**src/rtl/pipe_alu_elastic_if.sv**
```systemverilog
// Handshake and data bundle for the elastic ALU pipeline.
// The producer/consumer side uses master, the pipeline uses slave.
interface pipe_alu_elastic_if #(
  parameter int WIDTH  = 16,
  parameter int STAGES = 3,
  parameter int LO_W   = 8
);
  localparam int OCC_W = $clog2(STAGES + 1);

  logic             in_valid;
  logic             in_ready;
  logic [WIDTH-1:0] a;
  logic [WIDTH-1:0] b;
  logic [1:0]       op;
  logic             flush;
  logic             out_valid;
  logic             out_ready;
  logic [WIDTH-1:0] data;
  logic [LO_W-1:0]  lo;
  logic             tag;
  logic             carry;
  logic [OCC_W-1:0] occupancy;

  modport master (
    output in_valid, a, b, op, flush, out_ready,
    input  in_ready, out_valid, data, lo, tag, carry, occupancy
  );

  modport slave (
    input  in_valid, a, b, op, flush, out_ready,
    output in_ready, out_valid, data, lo, tag, carry, occupancy
  );
endinterface

```
**src/rtl/pipe_alu_elastic.sv**
```systemverilog
// Elastic ALU pipeline: the result {carry, tag, data} is computed at the
// input and then carried through STAGES slots, each of which has its own
// valid bit. A slot advances whenever it is empty or when the slot below it
// advances, so bubbles collapse and full throughput holds under backpressure.
module pipe_alu_elastic #(
  parameter int WIDTH  = 16,
  parameter int STAGES = 3,
  parameter int LO_W   = 8
) (
  input logic              sys_clk,
  input logic              sys_rst,
  pipe_alu_elastic_if.slave bus
);
  localparam int PW    = WIDTH + 2;
  localparam int OCC_W = $clog2(STAGES + 1);

  logic [STAGES-1:0] valid;
  logic [PW-1:0]     payload    [STAGES];
  logic [STAGES-1:0] ready;
  logic [STAGES-1:0] up_valid;
  logic [PW-1:0]     up_payload [STAGES];
  logic [PW-1:0]     in_payload;
  logic [WIDTH:0]    sum_x;
  logic [WIDTH:0]    diff_x;
  logic [WIDTH-1:0]  res;
  logic              cy;
  logic              rdy_acc;
  logic              accept;
  logic [OCC_W-1:0]  occ;

  // Operation select. Add and sub are evaluated one bit wider so that the
  // top bit is the carry-out or the borrow.
  always_comb begin
    sum_x  = {1'b0, bus.a} + {1'b0, bus.b};
    diff_x = {1'b0, bus.a} - {1'b0, bus.b};
    res    = '0;
    cy     = 1'b0;
    case (bus.op)
      2'b00: begin
        res = sum_x[WIDTH-1:0];
        cy  = sum_x[WIDTH];
      end
      2'b01: res = bus.a ^ bus.b;
      2'b10: begin
        res = diff_x[WIDTH-1:0];
        cy  = diff_x[WIDTH];
      end
      default: res = bus.a & bus.b;
    endcase
    in_payload = {cy, (bus.a == bus.b), res};
  end

  // A slot can load if it or any slot further downstream is empty, or if the
  // consumer is taking the result. This is written as an OR-scan so the
  // ready chain has no self-referencing vector.
  always_comb begin
    rdy_acc = bus.out_ready;
    ready   = '0;
    for (int i = STAGES - 1; i >= 0; i--) begin
      rdy_acc  = rdy_acc | ~valid[i];
      ready[i] = rdy_acc;
    end
  end

  assign bus.in_ready = ready[0] & ~bus.flush;
  assign accept       = bus.in_valid & bus.in_ready;

  assign up_valid[0]   = accept;
  assign up_payload[0] = in_payload;

  for (genvar g = 1; g < STAGES; g++) begin : g_up
    assign up_valid[g]   = valid[g-1];
    assign up_payload[g] = payload[g-1];
  end

  // Slot registers: flush clears only the valid bits. A bubble moving into a
  // slot leaves its payload untouched.
  always_ff @(posedge sys_clk or posedge sys_rst) begin
    if (sys_rst) begin
      valid <= '0;
      for (int i = 0; i < STAGES; i++) payload[i] <= '0;
    end else if (bus.flush) begin
      valid <= '0;
    end else begin
      for (int i = 0; i < STAGES; i++) begin
        if (ready[i]) begin
          valid[i] <= up_valid[i];
          if (up_valid[i]) payload[i] <= up_payload[i];
        end
      end
    end
  end

  // Occupancy is the popcount of the registered valid bits.
  always_comb begin
    occ = '0;
    for (int i = 0; i < STAGES; i++) occ = occ + OCC_W'(valid[i]);
  end

  assign bus.occupancy = occ;
  assign bus.out_valid = valid[STAGES-1];
  assign bus.data      = payload[STAGES-1][WIDTH-1:0];
  assign bus.tag       = payload[STAGES-1][WIDTH];
  assign bus.carry     = payload[STAGES-1][WIDTH+1];
  assign bus.lo        = payload[STAGES-1][LO_W-1:0];
endmodule

```
**src/flat_wrapper.sv**
```systemverilog
// flat-port wrapper written by rule: the top's interface ports become plain ports
module pipe_alu_elastic_flat 
#(
  parameter int WIDTH  = 16,
  parameter int STAGES = 3,
  parameter int LO_W   = 8
)
  (sys_clk, sys_rst, bus_in_valid, bus_a, bus_b, bus_op, bus_flush, bus_out_ready, bus_in_ready, bus_out_valid, bus_data, bus_lo, bus_tag, bus_carry, bus_occupancy);
  pipe_alu_elastic_if #(.WIDTH(WIDTH), .STAGES(STAGES), .LO_W(LO_W)) bus_i ();
  input logic sys_clk;
  input logic sys_rst;
  input wire logic [$bits(bus_i.in_valid)-1:0] bus_in_valid;
  input wire logic [$bits(bus_i.a)-1:0] bus_a;
  input wire logic [$bits(bus_i.b)-1:0] bus_b;
  input wire logic [$bits(bus_i.op)-1:0] bus_op;
  input wire logic [$bits(bus_i.flush)-1:0] bus_flush;
  input wire logic [$bits(bus_i.out_ready)-1:0] bus_out_ready;
  output wire logic [$bits(bus_i.in_ready)-1:0] bus_in_ready;
  output wire logic [$bits(bus_i.out_valid)-1:0] bus_out_valid;
  output wire logic [$bits(bus_i.data)-1:0] bus_data;
  output wire logic [$bits(bus_i.lo)-1:0] bus_lo;
  output wire logic [$bits(bus_i.tag)-1:0] bus_tag;
  output wire logic [$bits(bus_i.carry)-1:0] bus_carry;
  output wire logic [$bits(bus_i.occupancy)-1:0] bus_occupancy;
  assign bus_i.in_valid = bus_in_valid;
  assign bus_i.a = bus_a;
  assign bus_i.b = bus_b;
  assign bus_i.op = bus_op;
  assign bus_i.flush = bus_flush;
  assign bus_i.out_ready = bus_out_ready;
  assign bus_in_ready = bus_i.in_ready;
  assign bus_out_valid = bus_i.out_valid;
  assign bus_data = bus_i.data;
  assign bus_lo = bus_i.lo;
  assign bus_tag = bus_i.tag;
  assign bus_carry = bus_i.carry;
  assign bus_occupancy = bus_i.occupancy;
  pipe_alu_elastic #(.WIDTH(WIDTH), .STAGES(STAGES), .LO_W(LO_W)) u_core (.sys_clk(sys_clk), .sys_rst(sys_rst), .bus(bus_i));
endmodule
```
**config.mk**
```make
export PLATFORM = ihp-sg13g2
export DESIGN_NAME = pipe_alu_elastic_flat
export DESIGN_NICKNAME = d
export VERILOG_FILES = /design/src/rtl/pipe_alu_elastic_if.sv /design/src/rtl/pipe_alu_elastic.sv /design/src/flat_wrapper.sv
export SDC_FILE = /design/constraint.sdc
export NUM_CORES = 1
export LEC_CHECK = 0
export BUFFER_PORTS_ARGS = -buffer_cell sg13g2_buf_4
export CAP_MARGIN = 15
export CELL_PAD_IN_SITES_DETAIL_PLACEMENT = 1
export CELL_PAD_IN_SITES_GLOBAL_PLACEMENT = 1
export CORE_ASPECT_RATIO = 1.4
export CORE_MARGIN = 20
export CORE_UTILIZATION = 35
export DETAILED_ROUTE_END_ITERATION = 7
export PLACE_DENSITY = 0.68
export SKIP_LAST_GASP = 1
export SLEW_MARGIN = 20
export SYNTH_ARGS = -nofsm -noshare
export SYNTH_HDL_FRONTEND = slang
export SYNTH_SLANG_ARGS = --single-unit
```
**constraint.sdc**
```tcl
create_clock -name sys_clk -period 2.1 [get_ports sys_clk]
set_input_delay 0.42 -clock sys_clk [delete_from_list [all_inputs] [get_ports sys_clk]]
set_output_delay 0.42 -clock sys_clk [all_outputs]
set_load 0.03 [all_outputs]
```
* Yosys cells after proc, flatten, opt, wreduce, memory -nomap -nowiden
Index checks and enable logic that the tools add are counted.
Cells by class: reduce and logical (&&, ||, !) cells 7, add/subtract/negate cells 4, equality and inequality tests 3, bitwise logic cells 11, muxes and demuxes 6
Operators with widths (number):
- case mux 16 bit (3 select lines) | 1
- adder 16 x 16 -> 17 bit | 1
- subtractor 16 x 16 -> 17 bit | 1
- bitwise AND 16 bit | 1
- == test 16 bit | 1
- XOR 16 bit | 1
- AND reduction 3 bit | 3
- nonzero test 2 bit | 3
- NOT 1 bit | 4
- 2-to-1 mux 1 bit | 3
- 2-to-1 mux 3 bit | 1
- OR 1 bit | 3
- adder 1 x 1 -> 2 bit | 1
- adder 2 x 1 -> 2 bit | 1
- bitwise AND 1 bit | 2
- == test 2 x 1 -> 1 bit, second input constant | 1
- == test 2 bit, second input constant | 1
- logical NOT 2 bit | 1
- case mux 1 bit (2 select lines) | 1
Word-level totals: output and inout port bits 30, bits in registers 57, input bits 39

* Longest topological paths before layout
Gate-level depths: netlist of the first run.
depth after elaboration 8, mapped depth 15, gate-level depth less buffers 12

* Worst setup path before layout of the first run
OpenSTA, ideal clock, no wires.
path kind in2reg, start point input port bus_b[0], end point register u_core.payload[51] in the netlist's numbering, path slack -0.062 ns, data arrival time 2.040 ns, setup time 0.122 ns, cell stages on the path 15, buffers on the path 3, required time 1.978 ns, path through buf_16 > nor2b_2 > a221oi_1 > a221oi_1 > buf_2 > a21oi_2 > or4_1 > buf_4 > a221oi_1 > a21oi_2 > o21ai_1 > o21ai_1 > and3_1 > or4_1 > mux2_1
Between the ends: longest elaborated chain between the ends 2, elaborated cells between the ends (all ways) 3
Ends and longest elaborated chain:
- from (decl) | line flat_wrapper.sv:14 | input wire logic [$bits(bus_i.b)-1:0] bus_b;
- subtractor 16 x 16 -> 17 bit or adder 16 x 16 -> 17 bit (tied branches) | line pipe_alu_elastic.sv:35, pipe_alu_elastic.sv:34
- case mux 16 bit (3 select lines) (*) | line pipe_alu_elastic.sv:38 | case (bus.op)
- to (signal, indexed assignment) | line pipe_alu_elastic.sv:88 | if (up_valid[i]) payload[i] <= up_payload[i];
- to (decl) | line pipe_alu_elastic.sv:18 | logic [PW-1:0] payload [STAGES];
Mark *: on every way between the ends. The rest lies on a longest branch, timed or not. A chain may end at the register's enable or synchronous reset.

* Worst setup path in the final report of the first run
Same ends and word-level chain as after synthesis.

==> impl_metrics.yaml, run 1 <==
clocking:
  cts_hold_buf: 0
  clk_pin_slew_worst_paths_ns: 0.03
  tritoncts: "done"
  htreeDepth: 4
  numCtsBuffers: 17
  clockBufferDepth: 2
  root_buffer: "buf_8"
  clock_latency_ns: 0.29
  clock-sinks: 57
yosys:
  yosysWarnings: 1
  synth_xor_area_frac: 0.05018
  synth_cell_type_count: 36
  syn-num-nets: 616
  synth_comb_area_leader: "simple AND/OR/NAND/NOR gates"
  muxShareOfSynthArea: 0.09185
  postSynthAreaPerCell_um2: 14.04
  synth_compound_area_frac: 0.1915
  synth-simple-area-share: 0.2048
  syn_area_mm2: 0.008099
  ys_ff_latch: 57
  ys_seq_area_frac: 0.3448
  syn_inst: 577
detailed_routing:
  drt.antenna.violating_nets: 0
  first_iter_violations: 154
  num_vias: 4331
  route.detailed.drc: 0
  dr.pass1.iters: 6
  wl_per_cell_um: 25.50
  viasPerCell: 6.091
  drt_wl_total_mm: 18.13
final_layout:
  fillerInstances: 1609
  stdcell_area_mm2: 0.009976
  drive_gt1_frac: 0.1519
  final_net_count: 745
  n_antenna_cell: 0
  area_growth_pct: 23.16
  finish.utilization: 0.4476
global_routing:
  grt_pass1_vias: 4535
  grt_max_degree: 17
  grt_pass1_wl_mm: 29.07
  antenna_found_initial: 0
  gr-total-overflow: 0
  grt_use_total: 0.06791
floorplanning:
  tapCellCount: 0
  die_width_um: 168.6
  rows: 46
  die_area_mm2: 0.03708
  core_area_mm2: 0.02228
  start_util: 0.3635
  die_y_um: 220.0
  io_pins: 69
timing:
  drv_fanout: 1
  tightest_slew_ns: 0.3796
  holdWs_ns: 0.2726
  rsz0062_at_grt: "yes"
  slew_headroom: 0.8486
  clock_skew_ns: 0.003506
  hold_violations: 0
  setup_violations: 0
  maxSlewViolCount: 0
  fin_crit_sh: 0.9426
  layout_min_cycle_time_ns: 1.979
  max_freq_ghz: 0.5052
  setup_slack_ns: 0.1206
setup_path:
  cp.required_ns: 2.27
  path_max_fanout: 4
  crit_type: "in2reg"
  critical_path_arrival_ns: 2.15
  startpoint_type: "input port"
  end_kind: "flop"
placed_design:
  placed_cell_area_mm2: 0.009139
  portBuffers: 68
  dpl.hpwl_mm: 15.18
  place_ws_ns: -0.2099
  gp_congestion: 0.5066
flow_run:
  drv_cap: 0
power_and_ir_drop:
  peakVddDrop_uv: 4991
  p_per_area_mw_per_mm2: 460.5
  power.leakage_uw: 0.7637
run_status:
  status: "finished with violations"
  violations: "fanout limit"
min_path:
  hp-class: "in2reg"
==> synthesized netlist by cell type <==
cell       n  area share
o21ai_1   67       0.075
nand2_1   58       0.052
dfrbpq_1  57        0.34
a21oi_1   50       0.056
buf_1     47       0.042
nor2_1    46       0.041
mux2_1    41       0.092
inv_1     33       0.022
xnor2_1   18       0.032
a221oi_1  17       0.030
buf_4     12       0.022
nor3_1    12       0.013
nand2b_1  11       0.012
nand3_1   10       0.011
xor2_1    10       0.018
a22oi_1    9       0.012
and2_1     9       0.010
nand4_1    9       0.012
a21o_1     8       0.013
or2_1      7      0.0078
nor2b_1    6      0.0067
buf_2      5      0.0056
nor4_1     5      0.0067
buf_8      4       0.012
nand3b_1   4      0.0063
or4_1      4      0.0072
a21oi_2    3      0.0054
and3_1     3      0.0047
inv_2      3      0.0027
buf_16     2       0.011
nor2b_2    2      0.0031
and4_1     1      0.0018
and4_2     1      0.0020
nand2b_2   1      0.0018
nor4_2     1      0.0027
or3_1      1      0.0016
==> cell type report <==
cell class	count	area, µm²	area share
multi-input combinational	414	4376	0.4387
clock buffer	17	749.3	0.07512
timing repair buffer	180	1818	0.1822
inverter	36	201.4	0.02019
clock inverter	7	38.10	0.003820
sequential	57	2792	0.2799
==> layout by cell type, fill, tap and decap left out, types with 8 or more instances in the layout <==
cell      Yosys  routed
dfrbpq_1     57      57
nand2b_1     11      11
a21o_1        8       8
nor2_1       46      46
a22oi_1       9       9
xor2_1       10      10
a21oi_1      50      49
buf_1        47     102
nand3_1      10      10
nand2_1      58      58
buf_4        12      68
and2_1        9       9
xnor2_1      18      18
a221oi_1     17      17
inv_1        33      40
buf_2         5      10
mux2_1       41      41
nand4_1       9       9
buf_16        2      16
o21ai_1      67      67
nor3_1       12      12
==> per-layer routing <==
layer / wire, µm / vias to the layer above / track usage
Metal1: - / 2288 / -
Metal2: 10080 / 1961 / 0.1803
Metal3: 7528 / 82 / 0.09920
Metal4: 520 / 0 / 0.002218
Metal5: 0 / - / 0
==> stage by stage <==
stage               cells  TNS [ns]  power (µW)
floorplan             577  -0.05062        2677
global placement      683   -0.8164        3022
detailed placement    683    -1.479        3058
CTS                   707         0        4633
global route          711  -0.01303        4785
finish                711         0        4593
==> power by group <==
group          internal (µW)  switching (µW)  total (µW)
Sequential              1860             114        1980
Combinational            505             556        1060
Clock                   1150             408        1550
==> sequential cells by signal, indices dropped and copies added (netlist names) <==
name and cells:
u_core.payload 36, u_core.bus.data 16, u_core.valid 3, u_core.bus.carry 1, u_core.bus.tag 1
==> cell families (layout without fill, tap and decap cells) <==
| logic type | after synthesis | count (layout) |
|---|---|---|
| multiplexers | 41 | 41 |
| flip-flops | 57 | 57 |
| AO/OA/AOI/OAI | 154 | 154 |
| XOR/XNOR | 28 | 28 |
| AND/OR/NAND/NOR | 191 | 191 |
| buffers and inverters | 106 | 240 |
==> worst paths after layout <==
kind | startpoint | endpoint | slack (ns) | cells after the start
max | bus_b[0] | u_core.payload[51] | 0.12 | 14
min | bus_flush | u_core.valid[2] | 0.27 | 2
max reg2reg | u_core.valid[2] | u_core.payload[39] | 0.72 | 8
min reg2reg | u_core.payload[39] | u_core.payload[39] | 0.28 | 2
max in group asynchronous | sys_rst | u_core.payload[53] | 1.15 | 4
min in group asynchronous | sys_rst | u_core.payload[38] | 0.47 | 2
==> timing repair <==
action | 4_1_cts | 5_1_grt
endpoints found under the setup margin | 0 | 5
resized for setup | 0 | 3
setup buffers | 0 | 4
==> worst max-delay path: stages <==
cell,delay [ns]
buf_4,0.07
buf_1,0.08
nand2b_2,0.07
a221oi_1,0.17
or4_1,0.19
a21oi_2,0.08
or4_1,0.24
a221oi_1,0.17
a21oi_2,0.09
o21ai_1,0.10
o21ai_1,0.08
and3_1,0.11
or4_1,0.18
mux2_1,0.11
No activity file was read; power rests on OpenSTA's default activity.
==> run 2: changes to the inputs <==
Settings changed: GPL_TIMING_DRIVEN set to 0.
Clock period 2.1 ns to 1.8 ns, I/O delays scaled along.
==> run 2 against run 1 <==
  * The run ends with fanout limit, setup timing unresolved
  * Via count grew 5.3%
  * Sequential power is 16% higher
  * Critical path depth grew 2
  * Register-to-register slack got worse by 0.42 ns
  * Design area grew 4.8%
  * Flip-flop and latch count did not move
  * Worst setup slack worse by 0.44 ns
  * Total power is 20% higher
  * Routed wire length grew 12%
  * Critical endpoint unchanged
  * Largest power group unchanged
  * Highest routed layer is now Metal5
==> impl_metrics.yaml, run 2 (synthesized netlist as in run 1, its figures left out) <==
setup_path:
  crit_type: "in2reg"
  critical_path_arrival_ns: 2.29
  end_kind: "flop"
  worstPathCellList: "buf_8, buf_4, inv_1, a221oi_1, or4_1, buf_8, a21oi_2, or4_1, a221oi_1, a21oi_2, buf_2, o21ai_1, o21ai_1, and3_1, or4_1, mux2_1"
  reg2reg_slack_ns: 0.30
  cp.required_ns: 1.98
  crit_family: "compound AO/OA/AOI/OAI gates"
  max_stage_delay_ns: 0.23
  path_max_fanout: 8
  startpoint_type: "input port"
  cpMostUsedCell: "or4_1"
  cp.depth: 16
  path_buf_inv: 5
  r2r_cells: 7
  cp_slowest_cell: "or4_1"
final_layout:
  largest_register_ff_count: 36
  largest-register: "u_core.payload"
  area_growth_pct: 29.03
  final_net_count: 774
  n_antenna_cell: 0
  final_common_cell: "buf_1"
  finalNonFillerCells: 740
  final_cell_mix: "buf_1, o21ai_1, buf_4"
  drive_gt1_frac: 0.1662
  finish.utilization: 0.4690
clocking:
  clock-sinks: 57
  numCtsBuffers: 17
  clk_pin_slew_worst_paths_ns: 0.03
  htreeDepth: 4
  root_buffer: "buf_8"
  clock_latency_ns: 0.29
  tritoncts: "done"
  clockBufferDepth: 2
placed_design:
  place_ws_ns: -0.9221
  dpl.hpwl_mm: 15.76
  dp.cells: 660
  gp_congestion: 0.5149
  portBuffers: 49
floorplanning:
  die_width_um: 168.6
  die_y_um: 220.0
  io_pins: 69
  die_area_mm2: 0.03708
  tapCellCount: 0
  core_area_mm2: 0.02228
  rows: 46
  start_util: 0.3635
power_and_ir_drop:
  peakVddDrop_uv: 24050
  p_sw_frac: 0.2368
  power.net_switching_uw: 1304
  intPower_uw: 4201
  p_comb_frac: 0.256
  power.leakage_uw: 0.7420
  seqPwrFrac: 0.416
  clockPowerShare: 0.328
  p_per_area_mw_per_mm2: 526.8
timing:
  layout_min_cycle_time_ns: 2.116
  clock_skew_ns: 0.01059
  setup_violations: 12
  finalSetupTns_ns: -2.360
  setup_slack_ns: -0.3157
  max_freq_ghz: 0.4727
  rsz0062_at_grt: "yes"
  tightest_slew_ns: 0.3279
  hold_violations: 0
  slew_headroom: 0.8692
  drv_fanout: 1
  holdWs_ns: 0.2127
  maxSlewViolCount: 0
  fin_crit_sh: 1.175
global_routing:
  antenna_found_initial: 0
  gr-total-overflow: 0
  grt_max_degree: 17
  grt_pass1_vias: 4706
  grt_pass1_wl_mm: 31.51
  grt_use_total: 0.07468
flow_run:
  drv_cap: 0
detailed_routing:
  dr.pass1.iters: 4
  drt_wl_total_mm: 20.34
  viasPerCell: 6.165
  drt.antenna.violating_nets: 0
  num_vias: 4562
  first_iter_violations: 246
  route.detailed.drc: 0
  wl_per_cell_um: 27.48
run_status:
  violations: "fanout limit, setup timing"
  status: "finished with violations"
min_path:
  hold_depth: 2
  hp-class: "in2reg"
-- run 2: cell types whose count changed in the layout (fill, tap and decap cells not counted), moves of 3 or more --
cell     delta
a21oi_2     +6
buf_4       -8
buf_8       +8
buf_1      +27
buf_16      +3
a21oi_1     -6
-- run 2: worst reg2reg max path, delay by kind of cell (launching register included) --
family	cells	stage delay, ns
flip-flops	1	0.23
buffers and inverters	4	0.72
multiplexers	1	0.21
AND/OR/NAND/NOR	2	0.21
-- run 2: path summary, 6_finish.rpt --
| path | startpoint | to |
|---|---|---|
| worst max-delay path | bus_b[2] | u_core.payload[51] |
| worst min-delay path | bus_flush | u_core.valid[1] |
| worst max register to register | u_core.valid[2] | u_core.bus.data[6] |
| worst min register to register | u_core.payload[38] | u_core.payload[38] |
| max in group asynchronous | sys_rst | u_core.payload[24] |
| min in group asynchronous | sys_rst | u_core.payload[23] |
-- run 2: per-layer routing --
metal / global-route usage / vias to the layer above / routed length (µm)
Metal1: - / 2338 / -
Metal2: 0.2035 / 2100 / 11350
Metal3: 0.1038 / 122 / 8237
Metal4: 0.004190 / 2 / 744
Metal5: 0 / - / 2
-- run 2: final cells by class --
cell class                      count  area, µm²
Clock buffer                       17      749.3
Clock inverter                      7      38.10
Sequential cell                    57       2792
Timing Repair Buffer              141       1482
Inverter                           36      201.4
Fill cell                        1589      11830
Multi-Input combinational cell    414       4456
Buffer                             68      731.2
-- run 2: metrics by stage --
stage          total power, µW  area (µm²)
6_report                  5505       10450
4_1_cts                   5529       10300
2_1_floorplan             3126        8118
5_1_grt                   5748       10450
3_3_place_gp              3591        8829
3_5_place_dp              3649        9076
-- run 2: repair_timing --
item	4_1_cts	5_1_grt
setup buffers	47	24
gates cloned	0	0
gates resized for setup	16	19
endpoints found under the hold margin	0	0
pin swaps	31	35
hold buffers	0	0
endpoints found under the setup margin	11	13
-- run 2: power by group through the flow --
stage               Clock (µW)  Combinational (µW)  Sequential [µW]
floorplan                    0                 853             2270
global placement             0                1290             2300
detailed placement           0                1340             2310
CTS                       1830                1390             2300
global route              1890                1530             2330
finish                    1810                1410             2290
==> run 3: changes to the inputs <==
==> constraint.sdc (replaced) <==
create_clock -name sys_clk -period 1.8 [get_ports sys_clk]
set_input_delay 0.36 -clock sys_clk [delete_from_list [all_inputs] [get_ports sys_clk]]
set_output_delay 0.36 -clock sys_clk [all_outputs]
set_load 0.1 [all_outputs]
==> run 3 against run 2 <==
  * The flow still finishes with violations (fanout limit, setup timing)
  * Combinational power increased by 43%
  * Global-route usage down 0.13 points
  * Sequential power is essentially flat
  * Clock skew decreased by 0.0062 ns
  * Routed wire length down 3.6%
  * Non-clock buffer count is 10 lower
  * Die area is the same
  * Critical path depth fell by 3
  * Highest routed layer is now Metal4
  * Count of clock-buffer cells in the layout unchanged
==> impl_metrics.yaml, run 3 (synthesized netlist as in run 1, its figures left out) <==
detailed_routing:
  wl_per_cell_um: 26.85
  drt_wl_total_mm: 19.60
  num_vias: 4419
  viasPerCell: 6.053
  route.detailed.drc: 0
  first_iter_violations: 213
  dr.pass1.iters: 4
  drt.antenna.violating_nets: 0
setup_path:
  startpoint: "bus_a[9]"
  critical_path_arrival_ns: 2.27
  reg2reg_slack_ns: 0.28
  r2r-start: "u_core.valid[2]"
  startpoint_type: "input port"
  rr_endpoint: "u_core.bus.data[0]"
  cp.required_ns: 1.97
  crit_end: "u_core.payload[49]"
  r2r_cells: 7
  end_kind: "flop"
  path_max_fanout: 8
  crit_type: "in2reg"
timing:
  setup_slack_ns: -0.2987
  clock_skew_ns: 0.004439
  hold_violations: 0
  rsz0062_at_grt: "yes"
  setup_violations: 11
  tightest_slew_ns: 0.4499
  drv_fanout: 1
  layout_min_cycle_time_ns: 2.099
  slew_headroom: 0.8206
  max_freq_ghz: 0.4765
  maxSlewViolCount: 0
  fin_crit_sh: 1.166
power_and_ir_drop:
  intPower_uw: 4210
  p_comb_frac: 0.329
  clockPowerShare: 0.296
  peakVddDrop_uv: 9194
  power.total_uw: 6100
  p_per_area_mw_per_mm2: 586.7
  power.net_switching_uw: 1889
  power.leakage_uw: 0.7464
  seqPwrFrac: 0.375
  p_sw_frac: 0.3097
clocking:
  tritoncts: "done"
  clk_pin_slew_worst_paths_ns: 0.03
  clock-sinks: 57
  root_buffer: "buf_8"
  clockBufferDepth: 2
  htreeDepth: 4
  clock_latency_ns: 0.29
  numCtsBuffers: 17
  cts_hold_buf: 0
min_path:
  hold_start: "bus_flush"
  hp-class: "in2reg"
  hold_depth: 2
final_layout:
  finalNonFillerCells: 730
  n_antenna_cell: 0
  largest-register: "u_core.payload"
  final_net_count: 764
  drive_gt1_frac: 0.1781
  final_cell_mix: "buf_1, o21ai_1, buf_4"
  largest_register_ff_count: 36
  area_growth_pct: 28.36
  final_common_cell: "buf_1"
placed_design:
  portBuffers: 49
  dpl.hpwl_mm: 15.48
  place_ws_ns: -0.9022
  dp.cells: 660
  gp_congestion: 0.5077
floorplanning:
  core_area_mm2: 0.02228
  rows: 46
  tapCellCount: 0
  die_y_um: 220.0
  start_util: 0.3635
  die_width_um: 168.6
  die_area_mm2: 0.03708
  io_pins: 69
global_routing:
  antenna_found_initial: 0
  grtUsagemetal4: 0.004314
  gr-total-overflow: 0
  use_metal3: 0.1030
  grt_use_total: 0.07342
  grt_pass1_wl_mm: 31.11
  grt_max_degree: 17
  grt_pass1_vias: 4744
  busiest_layer: "Metal2"
  grtUsagemetal2: 0.1987
run_status:
  violations: "fanout limit, setup timing"
  status: "finished with violations"
flow_run:
  drv_cap: 0
==> run 3: changes by cell type in the layout (fill, tap and decap cells not counted), moves of 2 or more <==
cell,before,now
nor2_1,45,43
nor2_2,1,3
a21oi_2,10,14
buf_1,129,118
a21oi_1,43,39
==> run 3: through the flow <==
step / hold WS [ns] / util / setup TNS (ns) / cell area (µm²)
6_report: 0.2202 / 0.4665 / -2.015 / 10400
5_1_grt: 0.1975 / 0.4665 / -3.934 / 10400
4_1_cts: 0.2048 / 0.4678 / -2.446 / 10420
3_5_place_dp: 0.2775 / 0.4075 / -7.928 / 9081
3_3_place_gp: 0.2722 / 0.3964 / -12.08 / 8834
2_1_floorplan: 0.2621 / - / -1.406 / 8123
==> run 3: layout make-up <==
cell class | count | area, µm²
clock inverter | 7 | 38.10
clock buffer | 17 | 749.3
fill | 1598 | 11890
timing repair buffer | 130 | 1393
sequential | 57 | 2792
multi-input combinational | 414 | 4482
inverter | 36 | 201.4
buffer | 69 | 740.3
==> run 3: power groups by stage <==
stage / clock network [µW] / registers (µW) / logic [µW]
6_report: 1810 / 2290 / 2010
5_1_grt: 1900 / 2320 / 2130
4_1_cts: 1840 / 2300 / 2020
3_5_place_dp: 0 / 2310 / 1950
3_3_place_gp: 0 / 2300 / 1900
2_1_floorplan: 0 / 2290 / 1430
==> run 3: worst min path at each step <==
stage	endpoint	slack (ns)
after floorplan	u_core.payload[40]	0.26
after global placement	u_core.payload[47]	0.27
after detailed placement	u_core.payload[37]	0.28
after CTS	u_core.valid[2]	0.20
after global routing	u_core.valid[2]	0.20
final	u_core.valid[2]	0.22
==> run 3: what timing repair did <==
item	4_1_cts	5_1_grt
pin swaps	32	33
setup endpoints to repair	12	13
resized for setup	25	15
setup buffers	52	10
==> run 3: worst max-delay path, cell delays in order <==
cell,delay [ns]
buf_4,0.07
buf_1,0.09
buf_1,0.17
xor2_1,0.15
nor4_1,0.41
a221oi_1,0.18
a21oi_2,0.15
buf_1,0.12
nand3_1,0.09
o21ai_1,0.09
nand2_1,0.08
a221oi_1,0.20
a21o_1,0.12
==> run 3: layer usage <==
| metal | share of wire | up-vias | routed length, µm |
|---|---|---|---|
| Metal5 | 0 | - | 0 |
| Metal4 | 0.043 | 0 | 840 |
| Metal3 | 0.40 | 101 | 7820 |
| Metal2 | 0.56 | 1989 | 10940 |
| Metal1 | - | 2329 | - |
